## src/rtl/mul_16b_seq.sv

```systemverilog
// Sequential 16x16 shift-add multiplier built around one 32-bit ripple adder (fa_32b).
// Optional two's-complement operation is enabled by defining MUL_SIGNED_EN.

module fa_32b (
    input  logic [31:0] a,
    input  logic [31:0] b,
    input  logic        cin,
    output logic [31:0] sum,
    output logic        cout
);
    assign {cout, sum} = {1'b0, a} + {1'b0, b} + {32'd0, cin};
endmodule

module mul_16b_seq (
    input  logic        clk,
    input  logic        rst,
    input  logic [15:0] a,
    input  logic [15:0] b,
    input  logic        in_valid,
    output logic        in_ready,
    output logic [31:0] product,
    output logic        out_valid,
    input  logic        out_ready,
    output logic [1:0]  dbg_state_o
);
    // Handshakes: a transfer happens on a rising edge where valid && ready are
    // both high; valid holds its payload stable until that edge, and ready/valid
    // are decoded from registered state only.

    typedef enum logic [1:0] {
        IDLE = 2'd0,
        BUSY = 2'd1,
`ifdef MUL_SIGNED_EN
        NEG  = 2'd2,
`endif
        DONE = 2'd3
    } state_e;

    state_e      state_q, state_d;
    logic [31:0] mcand_q, mcand_d;
    logic [15:0] mplier_q, mplier_d;
    logic [31:0] acc_q, acc_d;
    logic [3:0]  cnt_q, cnt_d;
    logic [31:0] product_q, product_d;

    logic [31:0] fa_a, fa_b, fa_sum;
    logic        fa_cin;
    logic        unused_cout;

    logic [15:0] a_load, b_load;

`ifdef MUL_SIGNED_EN
    logic sign_q, sign_d;
    // -32768 negates to 0x8000, which is the correct magnitude read as unsigned.
    assign a_load = a[15] ? (~a + 16'd1) : a;
    assign b_load = b[15] ? (~b + 16'd1) : b;
`else
    assign a_load = a;
    assign b_load = b;
`endif

    fa_32b u_fa (
        .a    (fa_a),
        .b    (fa_b),
        .cin  (fa_cin),
        .sum  (fa_sum),
        .cout (unused_cout)
    );

    always_ff @(posedge clk or posedge rst) begin
        if (rst) begin
            state_q   <= IDLE;
            mcand_q   <= '0;
            mplier_q  <= '0;
            acc_q     <= '0;
            cnt_q     <= '0;
            product_q <= '0;
`ifdef MUL_SIGNED_EN
            sign_q    <= 1'b0;
`endif
        end else begin
            state_q   <= state_d;
            mcand_q   <= mcand_d;
            mplier_q  <= mplier_d;
            acc_q     <= acc_d;
            cnt_q     <= cnt_d;
            product_q <= product_d;
`ifdef MUL_SIGNED_EN
            sign_q    <= sign_d;
`endif
        end
    end

    always_comb begin
        state_d   = state_q;
        mcand_d   = mcand_q;
        mplier_d  = mplier_q;
        acc_d     = acc_q;
        cnt_d     = cnt_q;
        product_d = product_q;
`ifdef MUL_SIGNED_EN
        sign_d    = sign_q;
`endif
        fa_a      = acc_q;
        fa_b      = '0;
        fa_cin    = 1'b0;

        case (state_q)
            IDLE: begin
                if (in_valid) begin
                    mcand_d  = {16'd0, a_load};
                    mplier_d = b_load;
                    acc_d    = '0;
                    cnt_d    = '0;
`ifdef MUL_SIGNED_EN
                    sign_d   = a[15] ^ b[15];
`endif
                    state_d  = BUSY;
                end
            end
            BUSY: begin
                fa_b     = mplier_q[0] ? mcand_q : '0;
                acc_d    = fa_sum;
                mcand_d  = mcand_q << 1;
                mplier_d = mplier_q >> 1;
                cnt_d    = cnt_q + 4'd1;
                if (cnt_q == 4'd15) begin
`ifdef MUL_SIGNED_EN
                    state_d   = NEG;
`else
                    product_d = fa_sum;
                    state_d   = DONE;
`endif
                end
            end
`ifdef MUL_SIGNED_EN
            NEG: begin
                // Two's-complement negate as ~acc + 1 through the same adder.
                fa_a      = sign_q ? ~acc_q : acc_q;
                fa_cin    = sign_q;
                acc_d     = fa_sum;
                product_d = fa_sum;
                state_d   = DONE;
            end
`endif
            DONE: begin
                if (out_ready) state_d = IDLE;
            end
            default: state_d = IDLE;
        endcase
    end

    assign in_ready    = (state_q == IDLE);
    assign out_valid   = (state_q == DONE);
    assign product     = product_q;
    assign dbg_state_o = state_q;

endmodule

```

## config.mk

```make
export PLATFORM = asap7
export DESIGN_NAME = mul_16b_seq
export DESIGN_NICKNAME = d
export VERILOG_FILES = /design/src/rtl/mul_16b_seq.sv
export SDC_FILE = /design/constraint.sdc
export NUM_CORES = 1
export LEC_CHECK = 0
export BUFFER_PORTS_ARGS = -buffer_cell BUFx2_ASAP7_75t_R
export CORE_MARGIN = 1
export CORE_UTILIZATION = 30
export CORNER = TC
export DETAILED_ROUTE_END_ITERATION = 16
export PLACE_DENSITY_LB_ADDON = 0.12
export SLEW_MARGIN = 25
export SYNTH_ARGS = -nofsm -noshare
export SYNTH_HDL_FRONTEND = slang
export SYNTH_HIERARCHICAL = 1
export SYNTH_MINIMUM_KEEP_SIZE = 0
export SYNTH_SLANG_ARGS = --single-unit
```

## constraint.sdc

```tcl
# times in ps, capacitances in fF
create_clock -name clk -period 575 [get_ports clk]
set_input_delay 86.25 -clock clk [delete_from_list [all_inputs] [get_ports clk]]
set_output_delay 86.25 -clock clk [all_outputs]
set_load 5 [all_outputs]
```

==> results of run 1 <==
==> per-layer routing <==
layer / up-vias / wire length [um] / GRT usage [%]
M3: 344 / 1140 / 12.2
M6: 0 / 0 / 0
M4: 44 / 152 / 2.14
M2: 4682 / 1220 / 17.6
M7: - / 0 / 0
M5: 0 / 52 / 1.73
M1: 3056 / - / -
==> through the flow <==
stage / setup slack [ps] / power, uW / area (sq um) / util (%) / std cells
final: 93.1 / 2080 / 131 / 35.3 / 1154
after floorplan: 53.6 / 1660 / 119 / - / 941
after global routing: 71.8 / 2170 / 131 / 35.3 / 1154
after CTS: 90.7 / 2090 / 131 / 35.2 / 1153
after detailed placement: 93.3 / 1820 / 126 / 33.8 / 1121
after global placement: 95.3 / 1820 / 126 / 33.8 / 1121
==> worst max-delay path: cells and delay by family, from the launching register on <==
kind	cells	cell delay, ps
and+or+nand+nor	5	181
AOI/OAI and AO/OA	3	89
xor gates and xnor gates	2	75
DFF	1	59
buffers and inverters	2	49
==> final cells by class <==
class                      count  area (sq um)
sequential                   118          44.7
tie                          119          5.21
clock inverter                12          1.14
tap                          142          4.14
clock buffer                  20          3.95
timing repair buffer          81          6.63
fill                        1837           240
inverter                     108          4.77
multi-input combinational    554          60.7
==> sequential cells by signal, summed over array words and instances, names as in the netlist <==
signal and cells:
acc_q 32, mcand_q 32, product 32, mplier_q 16, cnt_q 4, dbg_state_o 2
==> power by group <==
| part | switching [uW] | internal (uW) |
|---|---|---|
| clock | 117 | 153 |
| sequential | 91.7 | 428 |
| combinational | 670 | 623 |
| total | 879 | 1200 |
==> layout by cell type (no fill, tap or decap), types with 6 or more instances in the layout <==
cell and count:
OAI21x1 9, OR3x1 34, MAJx2 31, OR2x2 16
OA211x2 39, INVx1 106, AO221x1 13, AND3x1 20
OA21x2 46, BUFx2 71, AND2x2 60, OAI22x1 16
NAND2x1 45, AO21x1 38, BUFx10 18, AOI21x1 36
NOR2x1 40, DFFASRHQNx1 118, XNOR2x2 13, TIEHIx1 118
AND4x1 6, AO32x1 34, XOR2x2 47
==> final timing paths <==
check	cells after the start	from	end
setup / recovery	12	dbg_state_o[1]	acc_q[31]
hold / removal	2	a[0]	mcand_q[0]
setup reg to reg	12	dbg_state_o[1]	acc_q[31]
hold reg to reg	1	mplier_q[4]	mplier_q[4]
max in group asynchronous	3	rst	acc_q[9]
min in group asynchronous	2	rst	mplier_q[14]
==> impl_metrics.csv, run 1 <==
group,metric,value,unit
power_and_ir_drop,peakVddDrop,3.30,mV
detailed_routing,detail-route-antenna-nets,0,
clock_tree,cts_buffer_depth,2,
place,place_hpwl,1850,um
clock_tree,root_buffer,"BUFx4",
job,cap_violations,0,
clock_tree,clock_latency,86,ps
setup_path,path_cells,"INVx1, OR3x1, BUFx6f, NOR2x1, XOR2x2, AND2x2, AND2x2, OR5x1, AO21x1, AO21x1, XOR2x2, AO32x1",
sta,hold_viol_final,0,
setup_path,worstPathMaxFanout,31,
global_routing,grt_pass1_wl,3970,um
sta,tightestPinTransition,213,ps
setup_path,startpoint_type,"flop",
clock_tree,path_clk_slew,16,ps
global_routing,grt_overflow_total,0,
detailed_routing,dr.first_iter.drc_count,169,
setup_path,cp.arrival,546,ps
setup_path,r2r_slack,93,ps
floorplanning,die-area,460,sq um
floorplanning,rows,71,
worst_hold_path,hp-class,"in2reg",
global_routing,grt_max_degree,72,
floorplanning,core_area,372,sq um
sta,hold_slack,22.8,ps
setup_path,slowest_delay,59,ps
sta,rsz0062_at_grt,"false",
clock_tree,htree_levels,4,
floorplanning,start_util,30.6,%
setup_path,path_class,"reg2reg",
sta,setup_viol,0,
logic_synthesis,netlist_instances,824,
floorplanning,io_pins,72,
detailed_routing,drcViolationCount,0,
sta,timing.final.crit_share,83.8,%
power_and_ir_drop,powerDensity,15900,mW/mm^2
detailed_routing,dr.pass1.iters,4,
global_routing,grt_pass1_vias,7202,
sta,slew_headroom,33.5,%
clock_tree,cts_setup_buffers,0,
setup_path,critPathSlowestCell,"DFFASRHQNx1",
clock_tree,cts_tree,"done",
logic_synthesis,synthesis.area,114,sq um
power_and_ir_drop,p_leak,0.0918,uW
sta,fmax,2080,MHz
clock_tree,numCtsBuffers,17,
clock_tree,hold_buffers,0,
global_routing,grt.total_usage,6.84,%
sta,finalSetupTns,0,ps
place,port_buffers,71,
logic_synthesis,yosys_warnings,33,
setup_path,end_kind,"flop",
sta,min_period,482,ps
logic_synthesis,avgSynthCellArea,0.138,sq um
cells_and_area,n_antenna_cell,0,
sta,clock_skew,5.71,ps
detailed_routing,via_count,8126,
clock_tree,ctsResizeCount,0,
setup_path,cp.required,639,ps
cells_and_area,area_growth_syn_to_layout,15.6,%
sta,slew_violations,0,
detailed_routing,drt_wl_total,2560,um
place,place_congestion,0.578,
clock_tree,cts_sinks,118,
cells_and_area,layout-drive-gt1-share,36.3,%
floorplanning,die_w,21.5,um
run_status,status,"finished clean",
floorplanning,fp.dieH,21.5,um
detailed_routing,viasPerCell,7.04,
detailed_routing,routedWlPerCell,2.22,um
cells_and_area,nets,1037,
(Power assumes the default switching activity.)
==> inputs of run 2 (changes only) <==
--- a/config.mk
+++ b/config.mk
@@ -5,6 +5,7 @@
 export SDC_FILE = /design/constraint.sdc
 export NUM_CORES = 1
 export LEC_CHECK = 0
+export ABC_AREA = 1
 export BUFFER_PORTS_ARGS = -buffer_cell BUFx2_ASAP7_75t_R
 export CORE_MARGIN = 1
 export CORE_UTILIZATION = 30
==> constraint.sdc (replaced) <==
# times in ps, capacitances in fF
create_clock -name clk -period 385 [get_ports clk]
set_input_delay 57.75 -clock clk [delete_from_list [all_inputs] [get_ports clk]]
set_output_delay 57.75 -clock clk [all_outputs]
set_load 5 [all_outputs]
==> run 2 against run 1 <==
  * First-iteration DRC count fell by 12%
  * Highest routed layer unchanged
  * Total power rose by 94%
  * Sequential share of layout area is 8.5 points lower
  * Clock skew grew 8.2 ps
  * Largest cell class unchanged
  * Die area up 22%
  * Worst hold slack got worse by 17 ps
  * The flow now finishes with violations (negative setup slack)
  * Non-clock buffer count increased by 125
  * Via count increased by 19%
  * Sequential power up 40%
==> impl_metrics.csv, run 2 <==
group,metric,value,unit
detailed_routing,dr.pass1.iters,3,
power_and_ir_drop,p_seq_share,18.1,%
place,dp_cells,1548,
power_and_ir_drop,power.switching_fraction,48.0,%
place,port_buffers,71,
sta,min_period,445,ps
logic_synthesis,avgSynthCellArea,0.125,sq um
job,cap_violations,0,
global_routing,grt.total_usage,7.22,%
logic_synthesis,yosys_warnings,33,
detailed_routing,viasPerCell,6.07,
setup_path,path_cells,"BUFx3, NAND2x2, NOR2x1, AND2x2, FAx1, INVx1, FAx1, INVx1, NAND2x1, OAI21x1, AO21x2, INVx2, NOR2x1, NOR2x2, XNOR2x1, INVx1, OAI22x1",
cells_and_area,final_area,175,sq um
sta,timing.final.crit_share,116,%
sta,slew_headroom,19.1,%
detailed_routing,routedWlPerCell,1.99,um
cells_and_area,layout-drive-gt1-share,30.3,%
floorplanning,core_area,468,sq um
setup_path,cpMostUsedCell,"INVx1",
setup_path,worstPathMaxFanout,4,
setup_path,r2r-end,"acc_q[24]",
detailed_routing,drt_wl_total,3180,um
place,place_hpwl,2410,um
power_and_ir_drop,p_comb_share,68.2,%
clock_tree,cts_buffer_depth,2,
worst_hold_path,hold_depth,3,
setup_path,ff2ff_path_depth,17,
power_and_ir_drop,p_int,2100,uW
sta,setup_ws,-60.3,ps
setup_path,cp.required,437,ps
sta,hold_slack,6.14,ps
setup_path,crit_family,"simple AND/OR/NAND/NOR gates",
setup_path,end_kind,"flop",
setup_path,critPathSlowestCell,"DFFASRHQNx1",
logic_synthesis,netlist_instances,1128,
cells_and_area,layout_common_cells,"INVx1 (215), NAND2x1 (158), DFFASRHQNx1 (118), TIEHIx1 (118), BUFx3 (113)",
power_and_ir_drop,p_leak,0.135,uW
global_routing,grt_overflow_total,0,
power_and_ir_drop,p_sw,1930,uW
sta,hold_viol_final,0,
detailed_routing,drcViolationCount,0,
setup_path,crit_buf_inv,5,
clock_tree,root_buffer,"BUFx8",
detailed_routing,detail-route-antenna-nets,0,
worst_hold_path,hold_end,"dbg_state_o[1]",
run_status,violations,"negative setup slack",
sta,setup_viol,54,
detailed_routing,dr.first_iter.drc_count,149,
sta,fmax,2250,MHz
sta,rsz0062_at_grt,"true",
floorplanning,die_w,23.7,um
setup_path,cp.arrival,497,ps
cells_and_area,area_growth_syn_to_layout,24.0,%
power_and_ir_drop,peakVddDrop,6.47,mV
cells_and_area,nets,1463,
floorplanning,fp.dieH,23.7,um
global_routing,grt_pass1_wl,4990,um
global_routing,grt_pass1_vias,9138,
sta,tightestPinTransition,259,ps
clock_tree,cts_tree,"done",
worst_hold_path,worstHoldStart,"out_ready",
sta,clock_skew,13.9,ps
logic_synthesis,synthesis.area,141,sq um
place,placed_area,164,sq um
global_routing,grt_max_degree,76,
run_status,status,"finished with violations",
cells_and_area,instances_no_fill,1598,
floorplanning,start_util,30.2,%
clock_tree,path_clk_slew,12,ps
setup_path,critPathLaunch,"dbg_state_o[1]",
place,place_congestion,0.582,
setup_path,r2r_slack,-60,ps
clock_tree,clock_latency,88,ps
setup_path,r2r_start,"dbg_state_o[1]",
cells_and_area,layout_commonest_cell,"INVx1",
setup_path,startpoint_type,"flop",
floorplanning,rows,80,
clock_tree,htree_levels,4,
floorplanning,io_pins,72,
detailed_routing,via_count,9694,
setup_path,path_class,"reg2reg",
clock_tree,numCtsBuffers,17,
worst_hold_path,hp-class,"in2reg",
floorplanning,die-area,562,sq um
setup_path,slowest_delay,65,ps
power_and_ir_drop,p_clk_share,13.8,%
power_and_ir_drop,powerDensity,23000,mW/mm^2
cells_and_area,nFillCells,2405,
sta,slew_violations,0,
clock_tree,cts_sinks,118,
cells_and_area,n_antenna_cell,0,
run 2: worst max-delay path by stage:
stage	cells after the start	slack, ps	end
finish	17	-60	acc_q[24]
global route	17	-84	product[20]
CTS	18	-68	acc_q[28]
detailed placement	14	-85	product[30]
global placement	14	-84	product[30]
floorplan	18	-82	acc_q[24]
run 2: per-layer routing:
metal	track usage [%]	vias to the layer above	wire [um]
M5	1.54	0	54
M1	-	3931	-
M7	0	-	0
M3	13.6	224	1500
M4	2.35	51	134
M2	17.9	5488	1500
M6	0	0	0
run 2: worst register-to-register path, stage by stage (launching register included):
cell         delay, ps
DFFASRHQNx1         65
BUFx3               29
NAND2x2             12
NOR2x1              15
AND2x2              26
FAx1                26
INVx1               23
FAx1                32
INVx1               20
NAND2x1             16
OAI21x1             22
AO21x2              39
INVx2               11
NOR2x1              14
NOR2x2              14
XNOR2x1             26
INVx1               13
OAI22x1             14
run 2: cell type report:
class | instances | area [sq um] | area share (%)
Multi-Input combinational cell | 712 | 82.9 | 47.3
Sequential cell | 118 | 44.7 | 25.5
Timing Repair Buffer | 206 | 18.5 | 10.6
Inverter | 251 | 11.7 | 6.69
Clock buffer | 24 | 6.52 | 3.72
Tie cell | 119 | 5.21 | 2.97
Tap cell | 160 | 4.67 | 2.66
Clock inverter | 8 | 0.919 | 0.525
run 2: what timing repair did:
action / 4_1_cts / 5_1_grt
setup buffers: 11 / 7
endpoints found under the setup margin: 56 / 69
pin swaps: 57 / 28
cloned: 1 / 1
endpoints found under the hold margin: 3 / 1
gates resized for setup: 37 / 12
hold buffers: 3 / 1
run 2: power by group through the flow:
stage	sequential [uW]	clock [uW]	combinational, uW
CTS	732	566	2740
detailed placement	738	0	2670
global route	740	581	2900
floorplan	730	0	2170
global placement	738	0	2670
finish	729	554	2750
run 2: metrics by stage:
step           utilization [%]  total power, uW  setup slack, ps  setup TNS, ps
2_1_floorplan                -             2900            -81.6          -2021
3_3_place_gp              35.1             3410            -84.3          -3123
3_5_place_dp              35.1             3410            -84.8          -3253
4_1_cts                   37.2             4040            -68.3          -2740
5_1_grt                   37.4             4220            -84.3          -3166
6_report                  37.4             4030            -60.3          -2210
==> inputs of run 3 (changes only) <==
--- a/config.mk
+++ b/config.mk
@@ -8,7 +8,7 @@
 export ABC_AREA = 1
 export BUFFER_PORTS_ARGS = -buffer_cell BUFx2_ASAP7_75t_R
 export CORE_MARGIN = 1
-export CORE_UTILIZATION = 30
+export CORE_UTILIZATION = 55
 export CORNER = TC
 export DETAILED_ROUTE_END_ITERATION = 16
 export PLACE_DENSITY_LB_ADDON = 0.12
==> constraint.sdc (replaced) <==
# times in ps, capacitances in fF
create_clock -name clk -period 380 [get_ports clk]
set_input_delay 57 -clock clk [delete_from_list [all_inputs] [get_ports clk]]
set_output_delay 57 -clock clk [all_outputs]
set_load 5 [all_outputs]
==> run 3 against run 2 <==
  * The run still ends with negative setup slack unresolved
  * Sequential share of layout area up 0.22 points
  * Critical endpoint unchanged
  * Final area down 0.84%
  * Highest routed layer unchanged
  * Sequential power up 1%
  * Register-to-register slack about the same
  * Setup slack better by 0.39 ps
==> impl_metrics.csv, run 3 (synthesized netlist as in run 2, its figures left out) <==
group,metric,value,unit
place,pre_cts_slack,-61.3,ps
global_routing,grt_overflow_total,0,
place,placed_area,163,sq um
sta,min_period,440,ps
sta,hold_viol_final,0,
sta,slew_headroom,37.2,%
clock_tree,root_buffer,"BUFx4",
sta,rsz0062_at_grt,"true",
power_and_ir_drop,peakVddDrop,10.2,mV
setup_path,cp.required,436,ps
worst_hold_path,hp-class,"in2reg",
floorplanning,rows,59,
place,port_buffers,71,
global_routing,grt_max_degree,64,
cells_and_area,layout-drive-gt1-share,31.1,%
cells_and_area,nFillCells,1395,
power_and_ir_drop,powerDensity,22800,mW/mm^2
detailed_routing,viasPerCell,6.28,
power_and_ir_drop,p_leak,0.133,uW
setup_path,crit_buf_inv,6,
sta,finalSetupTns,-2157,ps
power_and_ir_drop,total_power,3960,uW
sta,fmax,2270,MHz
detailed_routing,drt_wl_total,2760,um
cells_and_area,final_area,174,sq um
clock_tree,cts_sinks,118,
detailed_routing,routedWlPerCell,1.77,um
setup_path,slowest_delay,59,ps
sta,clock_skew,5.53,ps
detailed_routing,drcViolationCount,0,
floorplanning,die-area,325,sq um
cells_and_area,layout_commonest_cell,"INVx1",
cells_and_area,area_growth_syn_to_layout,22.9,%
sta,setup_viol,56,
clock_tree,clock_latency,84,ps
setup_path,cpMostUsedCell,"INVx1",
place,place_congestion,0.587,
setup_path,startpoint_type,"flop",
detailed_routing,detail-route-antenna-nets,0,
detailed_routing,dr.pass1.iters,4,
power_and_ir_drop,p_clk_share,10.5,%
cells_and_area,n_antenna_cell,0,
power_and_ir_drop,p_sw,1970,uW
place,dp_cells,1508,
run_status,violations,"negative setup slack",
global_routing,grt_pass1_wl,4540,um
global_routing,grt_pass1_vias,9411,
power_and_ir_drop,p_seq_share,18.7,%
floorplanning,start_util,55.5,%
power_and_ir_drop,p_comb_share,70.9,%
setup_path,cp.arrival,496,ps
cells_and_area,instances_no_fill,1564,
cells_and_area,nets,1471,
detailed_routing,dr.first_iter.drc_count,249,
clock_tree,cts_tree,"done",
sta,slew_violations,0,
setup_path,path_class,"reg2reg",
setup_path,worstPathMaxFanout,4,
floorplanning,die_w,18.0,um
clock_tree,cts_buffer_depth,2,
detailed_routing,via_count,9819,
sta,timing.final.crit_share,116,%
floorplanning,fp.dieH,18.0,um
power_and_ir_drop,p_int,1990,uW
setup_path,end_kind,"flop",
sta,setup_ws,-59.9,ps
global_routing,grt.total_usage,10.7,%
setup_path,crit_family,"buffers and inverters",
sta,tightestPinTransition,201,ps
place,place_hpwl,2090,um
power_and_ir_drop,power.switching_fraction,49.7,%
clock_tree,numCtsBuffers,17,
setup_path,path_cells,"BUFx3, INVx6, NAND2x2, NOR2x1, AND2x2, FAx1, INVx1, FAx1, INVx1, NAND2x1, OAI21x1, AO21x1, INVx1, NOR2x1, NOR2x2, XNOR2x1, INVx1, OAI22x1",
clock_tree,path_clk_slew,17,ps
run_status,status,"finished with violations",
floorplanning,io_pins,72,
setup_path,critPathSlowestCell,"DFFASRHQNx1",
job,cap_violations,0,
floorplanning,core_area,255,sq um
cells_and_area,layout_common_cells,"INVx1 (206), NAND2x1 (159), DFFASRHQNx1 (118), TIEHIx1 (118), BUFx3 (116)",
clock_tree,htree_levels,4,
## run 3: cell count changes in the layout (fill, tap and decap cells not counted), sizes merged
cell | before | now
CKINVDC | 1 | 4
INV | 258 | 260
BUF | 230 | 233
## run 3: final timing paths
path	from	to	slack (ps)	cells after the start
worst max register to register	dbg_state_o[0]	acc_q[24]	-60	18
max in group asynchronous	rst	mcand_q[14]	261	4
worst min-delay path	a[11]	mcand_q[11]	8	5
worst max-delay path	dbg_state_o[0]	acc_q[24]	-60	18
min in group asynchronous	rst	acc_q[30]	15	3
worst min register to register	acc_q[6]	acc_q[6]	55	1
## run 3: what timing repair did
item	4_1_cts	5_1_grt
hold endpoints to repair	10	0
pin swaps	75	33
resized for setup	48	8
endpoints found under the setup margin	56	58
hold buffers	7	0
cloned	2	0
setup buffers	16	3
## run 3: power groups by stage
stage               registers [uW]  clock network (uW)  logic, uW
floorplan                      740                   0       2200
global placement               745                   0       2670
detailed placement             747                   0       2690
CTS                            740                 419       2780
global route                   749                 433       2930
finish                         739                 416       2810
## run 3: tightest hold or removal path, cell delays in order
cell and delay (ps):
BUFx2 15, INVx1 7, AOI21x1 8, OAI21x1 11
NAND2x1 8
## run 3: per-stage QoR
step / utilization (%) / hold WS, ps
finish: 68.2 / 7.68
global route: 68.2 / 3.96
global placement: 64.1 / 55.5
floorplan: - / 54.0
CTS: 67.8 / 4.60
detailed placement: 64.1 / 55.9
## run 3: routing by layer
layer  track usage, %  up-vias  wire [um]
M7                  0        -          0
M6                  0        0          0
M5               2.29        0         55
M4               2.28       48        182
M3               21.8      404       1400
M2               26.0     5422       1130
M1                  -     3945          -
## run 3: layout make-up
cell class / instances / area, sq um / share of cell area (%)
Multi-Input combinational cell: 712 / 83.4 / 48.0
Tie cell: 119 / 5.21 / 3.00
Sequential cell: 118 / 44.7 / 25.8
Clock buffer: 19 / 3.75 / 2.16
Tap cell: 118 / 3.44 / 1.98
Clock inverter: 13 / 2.22 / 1.28
Timing Repair Buffer: 214 / 19.1 / 11.0
Inverter: 251 / 11.8 / 6.82
